This run uses the ASAP7 PDK with modified .lib files. The gates' delay, capacitance and power values were changed, so the results differ from those of the original ASAP7. The other PDK files (.lef, .gds, wire RC) are unchanged.

`src/rtl/hazard_forward_unit_if.sv`:
```
// hazard_forward_unit_if: ID-side hazard/forward bundle.
// master = pipeline control, slave = hazard_forward_unit.
interface hazard_forward_unit_if #(
  parameter int REG_ADDR_W = 3
);
  logic                  id_valid;
  logic [REG_ADDR_W-1:0] id_rs1;
  logic                  id_rs1_used;
  logic [REG_ADDR_W-1:0] id_rs2;
  logic                  id_rs2_used;
  logic [REG_ADDR_W-1:0] id_rd;
  logic                  id_we;
  logic                  id_is_load;
  logic                  flush;
  logic                  stall;
  logic                  ex_bubble;
  logic                  fwd_a_sel;
  logic                  fwd_a_src;
  logic                  fwd_b_sel;
  logic                  fwd_b_src;

  modport master (
    output id_valid, id_rs1, id_rs1_used,
    output id_rs2, id_rs2_used, id_rd,
    output id_we, id_is_load, flush,
    input  stall, ex_bubble,
    input  fwd_a_sel, fwd_a_src,
    input  fwd_b_sel, fwd_b_src
  );

  modport slave (
    input  id_valid, id_rs1, id_rs1_used,
    input  id_rs2, id_rs2_used, id_rd,
    input  id_we, id_is_load, flush,
    output stall, ex_bubble,
    output fwd_a_sel, fwd_a_src,
    output fwd_b_sel, fwd_b_src
  );
endinterface

```
`src/rtl/hazard_forward_unit.sv`:
```
// hazard_forward_unit: load-use stall and EX operand-forward selects.
// Define HAZ_STALL_CNT_EN to add a saturating 16-bit stall_cnt output.
module hazard_forward_unit #(
  parameter int REG_ADDR_W = 3
) (
  input  logic clk,
  input  logic rst,
  hazard_forward_unit_if.slave hif
`ifdef HAZ_STALL_CNT_EN
  ,
  output logic [15:0] stall_cnt
`endif
);

  typedef struct packed {
    logic                  v;
    logic [REG_ADDR_W-1:0] rd;
    logic                  we;
    logic                  ld;
  } ent_t;

  function automatic logic hit(
    input logic [REG_ADDR_W-1:0] rs,
    input logic                  used,
    input ent_t                  e
  );
    return used && e.v && e.we &&
           (e.rd != '0) && (e.rd == rs);
  endfunction

  ent_t ex_q, ex_d, mem_q;
  logic bub_q;
  logic a_sel_q, a_src_q, a_sel_d, a_src_d;
  logic b_sel_q, b_src_q, b_sel_d, b_src_d;
  logic a_ex, a_mem, b_ex, b_mem;
  logic stall_c, bub_c;

  assign a_ex  = hit(hif.id_rs1, hif.id_rs1_used, ex_q);
  assign a_mem = hit(hif.id_rs1, hif.id_rs1_used, mem_q);
  assign b_ex  = hit(hif.id_rs2, hif.id_rs2_used, ex_q);
  assign b_mem = hit(hif.id_rs2, hif.id_rs2_used, mem_q);

  assign stall_c = hif.id_valid && !hif.flush &&
                   ex_q.ld && (a_ex || b_ex);
  assign bub_c   = stall_c || hif.flush || !hif.id_valid;

  always_comb begin
    ex_d = '0;
    if (!bub_c) begin
      ex_d.v  = 1'b1;
      ex_d.rd = hif.id_rd;
      ex_d.we = hif.id_we;
      ex_d.ld = hif.id_is_load;
    end
  end

  // EX producer is nearer than MEM, so it takes priority.
  always_comb begin
    a_sel_d = 1'b0;
    a_src_d = 1'b0;
    priority case (1'b1)
      bub_c: ;
      a_ex:  a_sel_d = 1'b1;
      a_mem: begin
        a_sel_d = 1'b1;
        a_src_d = 1'b1;
      end
      default: ;
    endcase
  end

  always_comb begin
    b_sel_d = 1'b0;
    b_src_d = 1'b0;
    priority case (1'b1)
      bub_c: ;
      b_ex:  b_sel_d = 1'b1;
      b_mem: begin
        b_sel_d = 1'b1;
        b_src_d = 1'b1;
      end
      default: ;
    endcase
  end

  always_ff @(posedge clk) begin
    if (rst) begin
      ex_q    <= '0;
      mem_q   <= '0;
      bub_q   <= 1'b1;
      a_sel_q <= 1'b0;
      a_src_q <= 1'b0;
      b_sel_q <= 1'b0;
      b_src_q <= 1'b0;
    end else begin
      ex_q    <= ex_d;
      mem_q   <= ex_q;
      bub_q   <= bub_c;
      a_sel_q <= a_sel_d;
      a_src_q <= a_src_d;
      b_sel_q <= b_sel_d;
      b_src_q <= b_src_d;
    end
  end

  assign hif.stall     = stall_c;
  assign hif.ex_bubble = bub_q;
  assign hif.fwd_a_sel = a_sel_q;
  assign hif.fwd_a_src = a_src_q;
  assign hif.fwd_b_sel = b_sel_q;
  assign hif.fwd_b_src = b_src_q;

`ifdef HAZ_STALL_CNT_EN
  logic [15:0] cnt_q, cnt_d;

  assign cnt_d = (stall_c && cnt_q != 16'hFFFF)
               ? cnt_q + 16'd1 : cnt_q;

  always_ff @(posedge clk) begin
    if (rst) cnt_q <= '0;
    else     cnt_q <= cnt_d;
  end

  assign stall_cnt = cnt_q;
`endif

endmodule

```
`src/flat_wrapper.sv`:
```
// flat-port wrapper written by rule: the top's interface ports become plain ports
module hazard_forward_unit_flat 
#(
  parameter int REG_ADDR_W = 3
)
  (clk, rst, hif_id_valid, hif_id_rs1, hif_id_rs1_used, hif_id_rs2, hif_id_rs2_used, hif_id_rd, hif_id_we, hif_id_is_load, hif_flush, hif_stall, hif_ex_bubble, hif_fwd_a_sel, hif_fwd_a_src, hif_fwd_b_sel, hif_fwd_b_src);
  hazard_forward_unit_if #(.REG_ADDR_W(REG_ADDR_W)) hif_i ();
  input  logic clk;
  input  logic rst;
  input wire logic [$bits(hif_i.id_valid)-1:0] hif_id_valid;
  input wire logic [$bits(hif_i.id_rs1)-1:0] hif_id_rs1;
  input wire logic [$bits(hif_i.id_rs1_used)-1:0] hif_id_rs1_used;
  input wire logic [$bits(hif_i.id_rs2)-1:0] hif_id_rs2;
  input wire logic [$bits(hif_i.id_rs2_used)-1:0] hif_id_rs2_used;
  input wire logic [$bits(hif_i.id_rd)-1:0] hif_id_rd;
  input wire logic [$bits(hif_i.id_we)-1:0] hif_id_we;
  input wire logic [$bits(hif_i.id_is_load)-1:0] hif_id_is_load;
  input wire logic [$bits(hif_i.flush)-1:0] hif_flush;
  output wire logic [$bits(hif_i.stall)-1:0] hif_stall;
  output wire logic [$bits(hif_i.ex_bubble)-1:0] hif_ex_bubble;
  output wire logic [$bits(hif_i.fwd_a_sel)-1:0] hif_fwd_a_sel;
  output wire logic [$bits(hif_i.fwd_a_src)-1:0] hif_fwd_a_src;
  output wire logic [$bits(hif_i.fwd_b_sel)-1:0] hif_fwd_b_sel;
  output wire logic [$bits(hif_i.fwd_b_src)-1:0] hif_fwd_b_src;
  assign hif_i.id_valid = hif_id_valid;
  assign hif_i.id_rs1 = hif_id_rs1;
  assign hif_i.id_rs1_used = hif_id_rs1_used;
  assign hif_i.id_rs2 = hif_id_rs2;
  assign hif_i.id_rs2_used = hif_id_rs2_used;
  assign hif_i.id_rd = hif_id_rd;
  assign hif_i.id_we = hif_id_we;
  assign hif_i.id_is_load = hif_id_is_load;
  assign hif_i.flush = hif_flush;
  assign hif_stall = hif_i.stall;
  assign hif_ex_bubble = hif_i.ex_bubble;
  assign hif_fwd_a_sel = hif_i.fwd_a_sel;
  assign hif_fwd_a_src = hif_i.fwd_a_src;
  assign hif_fwd_b_sel = hif_i.fwd_b_sel;
  assign hif_fwd_b_src = hif_i.fwd_b_src;
  hazard_forward_unit #(.REG_ADDR_W(REG_ADDR_W)) u_core (.clk(clk), .rst(rst), .hif(hif_i));
endmodule
```
`config.mk`:
```
export PLATFORM = asap7
export DESIGN_NAME = hazard_forward_unit_flat
export DESIGN_NICKNAME = d
export VERILOG_FILES = /design/src/rtl/hazard_forward_unit_if.sv /design/src/rtl/hazard_forward_unit.sv /design/src/flat_wrapper.sv
export SDC_FILE = /design/constraint.sdc
export NUM_CORES = 1
export LEC_CHECK = 0
export BC_NLDM_LIB_FILES = /design/modified/asap7sc7p5t_AO_RVT_FF_nldm_211120.lib /design/modified/asap7sc7p5t_INVBUF_RVT_FF_nldm_220122.lib /design/modified/asap7sc7p5t_OA_RVT_FF_nldm_211120.lib /design/modified/asap7sc7p5t_SIMPLE_RVT_FF_nldm_211120.lib /design/modified/asap7sc7p5t_SEQ_RVT_FF_nldm_220123.lib
export BUFFER_PORTS_ARGS = -buffer_cell BUFx2_ASAP7_75t_R
export CORE_MARGIN = 2
export CORE_UTILIZATION = 51
export CORNER = BC
export CTS_CLUSTER_SIZE = 40
export DETAILED_ROUTE_END_ITERATION = 8
export HOLD_SLACK_MARGIN = 2.0
export PLACE_DENSITY = 0.86
export SKIP_CTS_REPAIR_TIMING = 1
export SYNTH_ARGS = -nofsm -noshare
export SYNTH_HDL_FRONTEND = slang
export SYNTH_SLANG_ARGS = --single-unit
```
`constraint.sdc`:
```
# times in ps, capacitances in fF
create_clock -name clk -period 390 [get_ports clk]
set_clock_uncertainty 15 [all_clocks]
set_input_delay 58.5 -clock clk [delete_from_list [all_inputs] [get_ports clk]]
set_output_delay 58.5 -clock clk [all_outputs]
set_load 2 [all_outputs]
```
`asap7_excerpts/config.mk`:
```
# Some lines of asap7/config.mk
# The design's config.mk overrides what is set with ?=.
export DONT_USE_CELLS          = *x1p*_ASAP7* *xp*_ASAP7*
export DONT_USE_CELLS          += SDF* ICG*
export PLACE_DENSITY ?= 0.60
export MIN_ROUTING_LAYER       ?= M2
export MIN_CLK_ROUTING_LAYER   ?= M4
export MAX_ROUTING_LAYER       ?= M7
```
`asap7_excerpts/tech.lef`:
```
# Some lines of asap7/lef/asap7_tech_1x_201209.lef
LAYER M1
  TYPE ROUTING ;
  DIRECTION VERTICAL ;
  PITCH 0.036 ;
  WIDTH 0.018 ;
END M1
LAYER M2
  TYPE ROUTING ;
  DIRECTION HORIZONTAL ;
  WIDTH 0.018 ;
  PITCH 0.045 0.036 ;
END M2
LAYER M3
  TYPE ROUTING ;
  DIRECTION VERTICAL ;
  PITCH 0.036 ;
  WIDTH 0.018 ;
END M3
LAYER M4
  TYPE ROUTING ;
  DIRECTION HORIZONTAL ;
  PITCH 0.048 ;
  WIDTH 0.024 ;
END M4
LAYER M5
  TYPE ROUTING ;
  DIRECTION VERTICAL ;
  PITCH 0.048 ;
  WIDTH 0.024 ;
END M5
LAYER M6
  TYPE ROUTING ;
  DIRECTION HORIZONTAL ;
  PITCH 0.064 ;
  WIDTH 0.032 ;
END M6
LAYER M7
  TYPE ROUTING ;
  DIRECTION VERTICAL ;
  PITCH 0.064 ;
  WIDTH 0.032 ;
  TYPE ROUTING ;
  DIRECTION VERTICAL ;
END M7
# Some lines of asap7/lef/asap7sc7p5t_28_R_1x_220121a.lef
SITE asap7sc7p5t
  CLASS CORE ;
  SIZE 0.054 BY 0.270 ;
END asap7sc7p5t
```
`asap7_excerpts/setRC.tcl`:
```
# Some lines of asap7/setRC.tcl
# kohm/um and fF/um, for estimates until the routed wires are extracted.
set_layer_rc -layer M2 -resistance 4.62311E-02 -capacitance 1.84542E-01
set_layer_rc -layer M3 -resistance 3.63251E-02 -capacitance 1.53955E-01
set_layer_rc -layer M4 -resistance 2.03083E-02 -capacitance 1.89434E-01
set_layer_rc -layer M5 -resistance 1.93005E-02 -capacitance 1.71593E-01
set_layer_rc -layer M6 -resistance 1.18619E-02 -capacitance 1.76146E-01
set_layer_rc -layer M7 -resistance 1.25311E-02 -capacitance 1.47030E-01
set_wire_rc -signal -resistance 3.23151E-02 -capacitance 1.73323E-01
set_wire_rc -clock -resistance 5.13971E-02 -capacitance 1.44549E-01
```
`asap7_excerpts/modified/cells.lib`:
```
/* modified .lib (not the original values) */
/* An excerpt, not the whole library; the values are the modified ones that the flow read. Cells:
   for some kinds of gate, the type with the most total area after synthesis. It also covers part of
   the worst setup path after synthesis. Delay tables are given for some arcs of that path, cut to
   the rows and columns near its slews and loads. Where several tables fit an arc's edges, the
   slowest sets its delay; tables that set no delay on this path are left out. Further tables are
   examples, with their first few index points only. Units and nominal conditions, the same in each
   file, are given once. Other cells, attributes and tables are omitted. */
/* /design/modified/asap7sc7p5t_AO_RVT_FF_nldm_211120.lib (modified) */
library (asap7sc7p5t_AO_RVT_FF_nldm_211120) {
  delay_model : table_lookup;
  capacitive_load_unit (1,ff);
  leakage_power_unit : "1pW";
  time_unit : "1ps";
  voltage_unit : "1V";
  nom_voltage : 0.77;
  lu_table_template (delay_template_7x7_x1) {
    variable_1 : input_net_transition;
    variable_2 : total_output_net_capacitance;
  }
  cell (AO21x2_ASAP7_75t_R) {
    area : 0.10206;
    leakage_power () {
      value : 209.905;
    }
    pin (Y) {
      direction : output;
      function : "(A1 * A2) + (B)";
      timing () {
        related_pin : "A1";
        timing_sense : positive_unate;
        timing_type : combinational;
        cell_fall (delay_template_7x7_x1) {
          index_1 ("20, 40");
          index_2 ("1.44, 2.88, 5.76");
          values ( \
            "31.9758, 35.5192, 41.4803", \
            "39.4958, 43.1845, 49.2448" \
          );
        }
      }
    }
    pin (A1) {
      direction : input;
      capacitance : 0.607242;
    }
    pin (A2) {
      direction : input;
      capacitance : 0.622847;
    }
    pin (B) {
      direction : input;
      capacitance : 0.623095;
    }
  }
}
/* /design/modified/asap7sc7p5t_INVBUF_RVT_FF_nldm_220122.lib (modified) */
library (asap7sc7p5t_INVBUF_RVT_FF_nldm_211120) {
  lu_table_template (delay_template_7x7_x1) {
    variable_1 : input_net_transition;
    variable_2 : total_output_net_capacitance;
  }
  cell (BUFx2_ASAP7_75t_R) {
    area : 0.0729;
    leakage_power () {
      value : 140.905;
    }
    pin (Y) {
      direction : output;
      function : "A";
      timing () {
        related_pin : "A";
        timing_sense : positive_unate;
        timing_type : combinational;
        cell_rise (delay_template_7x7_x1) {
          index_1 ("5, 10, 20");
          index_2 ("1.44, 2.88, 5.76");
          values ( \
            "13.0897, 15.4487, 19.6318", \
            "14.6625, 17.0155, 21.2012", \
            "17.4499, 19.7882, 23.9633" \
          );
        }
      }
    }
    pin (A) {
      direction : input;
      capacitance : 0.432782;
    }
  }
  cell (INVx1_ASAP7_75t_R) {
    area : 0.04374;
    leakage_power () {
      value : 65.8847;
    }
    pin (Y) {
      direction : output;
      function : "!A";
      timing () {
        related_pin : "A";
        timing_sense : negative_unate;
        timing_type : combinational;
        cell_rise (delay_template_7x7_x1) {
          index_1 ("20, 40");
          index_2 ("0.72, 1.44, 2.88, 5.76");
          values ( \
            "9.81556, 13.0567, 18.164, 26.756", \
            "13.0883, 17.3864, 24.228, 34.5877" \
          );
        }
      }
    }
    pin (A) {
      direction : input;
      capacitance : 0.731576;
    }
  }
}
/* /design/modified/asap7sc7p5t_OA_RVT_FF_nldm_211120.lib (modified) */
library (asap7sc7p5t_OA_RVT_FF_nldm_211120) {
  lu_table_template (delay_template_7x7_x1) {
    variable_1 : input_net_transition;
    variable_2 : total_output_net_capacitance;
  }
  cell (OA211x2_ASAP7_75t_R) {
    area : 0.11664;
    leakage_power () {
      value : 139.535;
    }
    pin (Y) {
      direction : output;
      function : "(A1 * B * C) + (A2 * B * C)";
      timing () {
        related_pin : "A1";
        timing_sense : positive_unate;
        timing_type : combinational;
        cell_rise (delay_template_7x7_x1) {
          index_1 ("5, 10, 20");
          index_2 ("1.44, 2.88");
          values ( \
            "29.8129, 34.255", \
            "31.9992, 36.294", \
            "36.2086, 40.6076" \
          );
        }
      }
    }
    pin (A1) {
      direction : input;
      capacitance : 0.508696;
    }
    pin (A2) {
      direction : input;
      capacitance : 0.536194;
    }
    pin (B) {
      direction : input;
      capacitance : 0.410796;
    }
    pin (C) {
      direction : input;
      capacitance : 0.420425;
    }
  }
}
/* /design/modified/asap7sc7p5t_SIMPLE_RVT_FF_nldm_211120.lib (modified) */
library (asap7sc7p5t_SIMPLE_RVT_FF_nldm_250407) {
  lu_table_template (delay_template_7x7) {
    variable_1 : input_net_transition;
    variable_2 : total_output_net_capacitance;
  }
  power_lut_template (power_template_7x7) {
    variable_1 : input_transition_time;
    variable_2 : total_output_net_capacitance;
  }
  cell (AND3x1_ASAP7_75t_R) {
    area : 0.08748;
    cell_leakage_power : 92.2097;
    leakage_power () {
      value : 92.2097;
    }
    pin (Y) {
      direction : output;
      function : "(A * B * C)";
      timing () {
        related_pin : "A";
        timing_sense : positive_unate;
        timing_type : combinational;
        cell_rise (delay_template_7x7) {
          index_1 ("5, 10");
          index_2 ("0.72, 1.44, 2.88");
          values ( \
            "18.2792, 21.2501, 26.3229", \
            "19.7365, 22.6908, 27.7558" \
          );
        }
      }
      internal_power () {
        related_pin : "C";
        rise_power (power_template_7x7) {
          index_1 ("5, 10, 20");
          index_2 ("0.72, 1.44");
          values ( \
            "0.416444, 0.427753", \
            "0.404164, 0.415351", \
            "0.392771, 0.40009" \
          );
        }
      }
    }
    pin (A) {
      direction : input;
      capacitance : 0.476925;
    }
    pin (B) {
      direction : input;
      capacitance : 0.447086;
    }
    pin (C) {
      direction : input;
      capacitance : 0.471154;
    }
  }
  cell (NAND2x1_ASAP7_75t_R) {
    area : 0.08748;
    cell_leakage_power : 89.818;
    leakage_power () {
      value : 89.818;
    }
    pin (Y) {
      direction : output;
      function : "(!A) + (!B)";
      timing () {
        related_pin : "A";
        timing_sense : negative_unate;
        timing_type : combinational;
        cell_rise (delay_template_7x7) {
          index_1 ("5, 10, 20");
          index_2 ("0.72, 1.44, 2.88");
          values ( \
            "10.7018, 13.4649, 18.836", \
            "12.9637, 15.7433, 21.151", \
            "16.9661, 20.2734, 25.8943" \
          );
        }
      }
    }
    pin (A) {
      direction : input;
      capacitance : 0.917133;
    }
    pin (B) {
      direction : input;
      capacitance : 0.918467;
    }
  }
  cell (NOR2x1_ASAP7_75t_R) {
    area : 0.08748;
    cell_leakage_power : 44.038;
    leakage_power () {
      value : 44.038;
    }
    pin (Y) {
      direction : output;
      function : "(!A * !B)";
      timing () {
        related_pin : "A";
        timing_sense : negative_unate;
        timing_type : combinational;
        cell_rise (delay_template_7x7) {
          index_1 ("5, 10, 20");
          index_2 ("0.72, 1.44, 2.88");
          values ( \
            "8.16867, 10.443, 14.8912", \
            "9.63594, 11.9828, 16.4533", \
            "11.5263, 14.3244, 19.2918" \
          );
        }
      }
    }
    pin (A) {
      direction : input;
      capacitance : 0.926024;
    }
    pin (B) {
      direction : input;
      capacitance : 0.938561;
    }
  }
  cell (OR4x1_ASAP7_75t_R) {
    area : 0.10206;
    cell_leakage_power : 74.4362;
    leakage_power () {
      value : 74.4362;
    }
    pin (Y) {
      direction : output;
      function : "(A) + (B) + (C) + (D)";
      timing () {
        related_pin : "D";
        timing_sense : positive_unate;
        timing_type : combinational;
        cell_fall (delay_template_7x7) {
          index_1 ("5, 10, 20");
          index_2 ("0.72, 1.44, 2.88, 5.76");
          values ( \
            "47.388, 52.7405, 61.4955, 76.2334", \
            "48.8667, 54.2153, 62.961, 77.6976", \
            "51.6682, 57.0315, 65.7769, 80.4867" \
          );
        }
      }
    }
    pin (A) {
      direction : input;
      capacitance : 0.486128;
    }
    pin (B) {
      direction : input;
      capacitance : 0.454097;
    }
    pin (C) {
      direction : input;
      capacitance : 0.453127;
    }
    pin (D) {
      direction : input;
      capacitance : 0.466528;
    }
  }
  cell (XNOR2x1_ASAP7_75t_R) {
    area : 0.17496;
    pin (Y) {
      direction : output;
      function : "(A * B) + (!A * !B)";
      timing () {
        related_pin : "A";
        timing_sense : positive_unate;
        timing_type : combinational;
        when : "B";
        cell_fall (delay_template_7x7) {
          index_1 ("10, 20, 40, 80");
          index_2 ("0.72, 1.44");
          values ( \
            "16.8443, 18.6629", \
            "19.7876, 21.6982", \
            "24.2814, 26.2392", \
            "30.4154, 32.4843" \
          );
        }
      }
    }
    pin (A) {
      direction : input;
      capacitance : 1.27773;
    }
    pin (B) {
      direction : input;
      capacitance : 1.29142;
    }
  }
  cell (XOR2x2_ASAP7_75t_R) {
    area : 0.16038;
    cell_leakage_power : 266.547;
    leakage_power () {
      value : 266.547;
    }
    pin (Y) {
      direction : output;
      function : "(A * !B) + (!A * B)";
      internal_power () {
        related_pin : "B";
        rise_power (power_template_7x7) {
          index_1 ("5, 10");
          index_2 ("1.44, 2.88");
          values ( \
            "1.53586, 1.5519", \
            "1.52132, 1.5406" \
          );
        }
      }
    }
    pin (A) {
      direction : input;
      capacitance : 0.756828;
    }
    pin (B) {
      direction : input;
      capacitance : 0.822122;
    }
  }
}
/* /design/modified/asap7sc7p5t_SEQ_RVT_FF_nldm_220123.lib (modified) */
library (asap7sc7p5t_SEQ_RVT_FF_nldm_220123) {
  lu_table_template (delay_template_7x7) {
    variable_1 : input_net_transition;
    variable_2 : total_output_net_capacitance;
  }
  power_lut_template (passive_power_template_7x1) {
    variable_1 : input_transition_time;
  }
  cell (DFFHQNx1_ASAP7_75t_R) {
    area : 0.2916;
    leakage_power () {
      value : 217.005;
    }
    pin (QN) {
      direction : output;
      function : "IQN";
      timing () {
        related_pin : "CLK";
        timing_sense : non_unate;
        timing_type : rising_edge;
        cell_fall (delay_template_7x7) {
          index_1 ("5, 10");
          index_2 ("2.88, 5.76");
          values ( \
            "48.216, 58.4936", \
            "49.9902, 60.2666" \
          );
        }
      }
    }
    pin (CLK) {
      direction : input;
      capacitance : 0.53245;
      internal_power () {
        when : "(!D * !QN)";
        fall_power (passive_power_template_7x1) {
          index_1 ("5, 10, 20");
          values ( \
            "0.503657, 0.499592, 0.495973" \
          );
        }
      }
    }
    pin (D) {
      direction : input;
      capacitance : 0.633777;
    }
    ff (IQN,IQNN) {
      clocked_on : "CLK";
      next_state : "!D";
    }
  }
}
```
# results with the modified .lib
* Cells and area after synthesis, for the excerpt's cell types
** Cells by type
- DFFHQNx1 :: number 16, total area 4.666 um^2
- XOR2x2 :: number 6, total area 0.962 um^2
- AND3x1 :: number 8, total area 0.700 um^2
- INVx1 :: number 13, total area 0.569 um^2
- NOR2x1 :: number 5, total area 0.437 um^2
- OA211x2 :: number 3, total area 0.350 um^2
- OR4x1 :: number 2, total area 0.204 um^2
- NAND2x1 :: number 2, total area 0.175 um^2
- XNOR2x1 :: number 1, total area 0.175 um^2
- BUFx2 :: number 2, total area 0.146 um^2
- AO21x2 :: number 1, total area 0.102 um^2
- types not in the excerpt (8) :: number 16, total area 1.954 um^2
- all cells :: number 75, total area 10.439 um^2

* Worst setup path after synthesis, arc by arc
OpenSTA, ideal clock, no wires.
** Start of the path
- Path kind :: register to output
- Clock arrival at the launching flip-flop :: 0.0 ps
** Arc by arc
- DFFHQNx1 :: pins CLK -> QN, transitions rise -> fall, input slew 0.0 ps, fanout 5, load 3.84 fF, arc delay 49.9 ps
- XNOR2x1 :: pins A -> Y, transitions fall -> fall, input slew 33.9 ps, fanout 1, load 0.47 fF, arc delay 22.2 ps
- OR4x1 :: pins D -> Y, transitions fall -> fall, input slew 11.3 ps, fanout 1, load 0.47 fF, arc delay 47.4 ps
- OR4x1 :: pins D -> Y, transitions fall -> fall, input slew 16.1 ps, fanout 4, load 2.53 fF, arc delay 62.6 ps
- AO21x2 :: pins A1 -> Y, transitions fall -> fall, input slew 35.4 ps, fanout 10, load 5.04 fF, arc delay 46.0 ps
- INVx1 :: pins A -> Y, transitions fall -> rise, input slew 25.1 ps, fanout 1, load 2.00 fF, arc delay 16.3 ps
** At the end point
- Data arrival time :: 244.3 ps
- Required time :: 316.5 ps
- Slack :: 72.2 ps

# results with the modified .lib
==> results.toml <==
[synthesis]
synth.largest_area_cell = "DFFHQNx1"
synth.area.top_cells = "DFFHQNx1 45%, XOR2x2 9.2%, AND3x1 6.7%, XNOR2x2 6.1%, INVx1 5.4%"
synth.top_cell.area_share = 0.447
postSynthCellCount = 75
synth_area_sq_um = 10.4
ys_ff_latch = 16
syn_area_per_cell_sq_um = 0.139
syn-num-nets = 92
yosysWarnings = 1
yosysSeqAreaShare = 0.447
ys_types = 19

[cts]
cts_tree = "done"
cts.sinks = 16
root_buffer = "BUFx2"
htreeDepth = 1
path_clk_slew_ps = 19
clockBufferDepth = 2
clk_latency_ps = 31
cts_buffers = 3

[timing]
tns_ps = 0
fin_crit_sh = 0.969
maxSlewViolCount = 0
worst_pin_slew_ps = 56.2
finalWorstSetupSlack_ps = 12.1
slew_headroom = 0.825
setup_viol = 0
finalHoldViolCount = 0
period_minus_slack_ps = 378
rsz0062_at_grt = "no"
clock.fmax_mhz = 2650

[global_routing]
grt_pass1_wl_um = 295
grt_max_degree = 12
grt_pass1_vias = 714
grt_overflow = 0
track_usage = 0.0333

[power_and_ir_drop]
p_sw_w = 0.0000226
p_per_area_nw_per_um2 = 6490
p_int_w = 0.0000621
leakage_nw = 11.9
ir_drop_mv = 2.30
clockPowerShare = 0.320
p_comb_frac = 0.157
p_sw_frac = 0.267
seqPwrFrac = 0.524

[worst_setup_path]
path_max_fanout = 10
worstSetupPathType = "flop to primary output"
reg2reg_depth = 5
cp_slowest_stage_delay_ps = 65
worstPathRequired_ps = 317
cpMostUsedCell = "OR4x1"
cp.arrival_ps = 304
end_kind = "primary output"
r2r-start = "u_core.ex_q[2]"
cp.buffers_inverters = 2
r2r_setup_slack_ps = 75
regToRegEndpoint = "u_core.hif.fwd_a_sel"
cp_cell_sequence = "XNOR2x1 > OR4x1 > OR4x1 > AO21x2 > INVx1 > BUFx2"
crit_cells = 6
critPathCapture = "hif_stall"
start_kind = "flop"
cp_slowest_cell = "OR4x1"
startpoint = "u_core.ex_q[2]"
cp_top_family = "simple AND/OR/NAND/NOR gates"

[floorplanning]
die_h_um = 8.52
fp.coreArea_sq_um = 19.1
die-area_sq_um = 72.7
start_util = 0.546
die-width_um = 8.52
rows = 16
num_io_pins = 23

[placement]
dp_slack_ps = 38.3
place.detailed.hpwl_um = 168
globalplace.congestion = 0.504
port_buffers = 22

[flow_run]
cap_violations = 0

[finish]
drive_above_1_share = 0.439
num-nets-final = 117
area_delta_synth_final_pct = 25.0
layout_commonest_cell = "BUFx2"
n_antenna_cell = 0
multiInputGateArea_sq_um = 5.06
most-common-layout-cells = "25 x BUFx2, 16 x DFFHQNx1, 13 x INVx1"
seqCellArea_sq_um = 4.67
n_fill_cell = 111
utilization = 0.682

[drt]
wl_per_cell_um = 1.46
drt-total-wl_um = 190
drtIter0Drc = 42
ant_nets = 0
drtPass1Iterations = 2
num_vias = 682
drc = 0
via_per_inst = 5.25

[run_status]
run_status = "finished clean"

[hold_path]
min_path_type = "input port to flop"
==> power by group through the flow <==
stage | Combinational, W | Clock (W) | Sequential [W]
final | 0.0000133 | 0.0000271 | 0.0000443
after global placement | 0.0000130 | 0 | 0.0000460
after CTS | 0.0000133 | 0.0000273 | 0.0000443
after floorplan | 0.00000882 | 0 | 0.0000458
after global routing | 0.0000137 | 0.0000292 | 0.0000443
after detailed placement | 0.0000133 | 0 | 0.0000460
==> metal layers <==
metal  vias up  GRT usage  wire (um)
M7           -          0          0
M3          37     0.0604         84
M5           0     0.0224         22
M1         289          -          -
M4          15     0.0256         21
M2         341     0.0572         61
M6           0          0          0
==> synth_stat cells (all sizes together) <==
| cell | count |
|---|---|
| DFFHQN | 16 |
| INV | 13 |
| OR5 | 1 |
| OA21 | 2 |
| BUF | 2 |
| XNOR2 | 5 |
| OA211 | 3 |
| OR4 | 2 |
| AND3 | 8 |
| AND2 | 2 |
| NAND2 | 2 |
| NOR2 | 5 |
| AO21 | 2 |
| OR3 | 2 |
| XOR2 | 6 |
| AND5 | 2 |
| NOR3 | 2 |
==> metrics by stage <==
stage	area, sq um	total power, W	std cells	hold slack, ps
3_5_place_dp	12.8	0.0000592	127	30.5
3_3_place_gp	12.8	0.0000590	127	30.7
4_1_cts	13.0	0.0000849	130	18.3
6_report	13.0	0.0000847	130	18.7
5_1_grt	13.0	0.0000872	130	17.1
2_1_floorplan	10.4	0.0000546	75	26.8
==> kinds of logic (layout without fill, tap and decap cells) <==
kind of cell,after synthesis,count (layout),synth area share
simple gates,26,26,0.243
flops,16,16,0.447
buf+inv,15,38,0.0684
xor+xnor,11,11,0.170
compound gates,7,7,0.0712
==> registers in the layout (all words and copies together), names as in the netlist <==
signal	cells
u_core.hif.fwd_a_sel	1
u_core.mem_q	5
u_core.hif.ex_bubble	1
u_core.ex_q	6
u_core.hif.fwd_b_src	1
u_core.hif.fwd_b_sel	1
u_core.hif.fwd_a_src	1
==> worst min-delay path by stage <==
| stage | start | slack, ps | endpoint | cells past startpoint |
|---|---|---|---|---|
| after detailed placement | u_core.ex_q[5] | 31 | u_core.mem_q[5] | 1 |
| after CTS | hif_id_rd[1] | 18 | u_core.ex_q[3] | 2 |
| final | hif_id_rd[1] | 19 | u_core.ex_q[3] | 2 |
| after global routing | hif_id_rd[2] | 17 | u_core.ex_q[4] | 2 |
| after floorplan | u_core.ex_q[5] | 27 | u_core.mem_q[5] | 1 |
| after global placement | u_core.ex_q[5] | 31 | u_core.mem_q[5] | 1 |
==> area by class of cell <==
cell class,instances,share of cell area
well taps,32,0.0715
clock buffers,3,0.0168
repair buffers,22,0.123
multi-input cells,44,0.388
flip-flops and latches,16,0.358
inverters,13,0.0436
No activity file was read; power rests on OpenSTA's default activity.
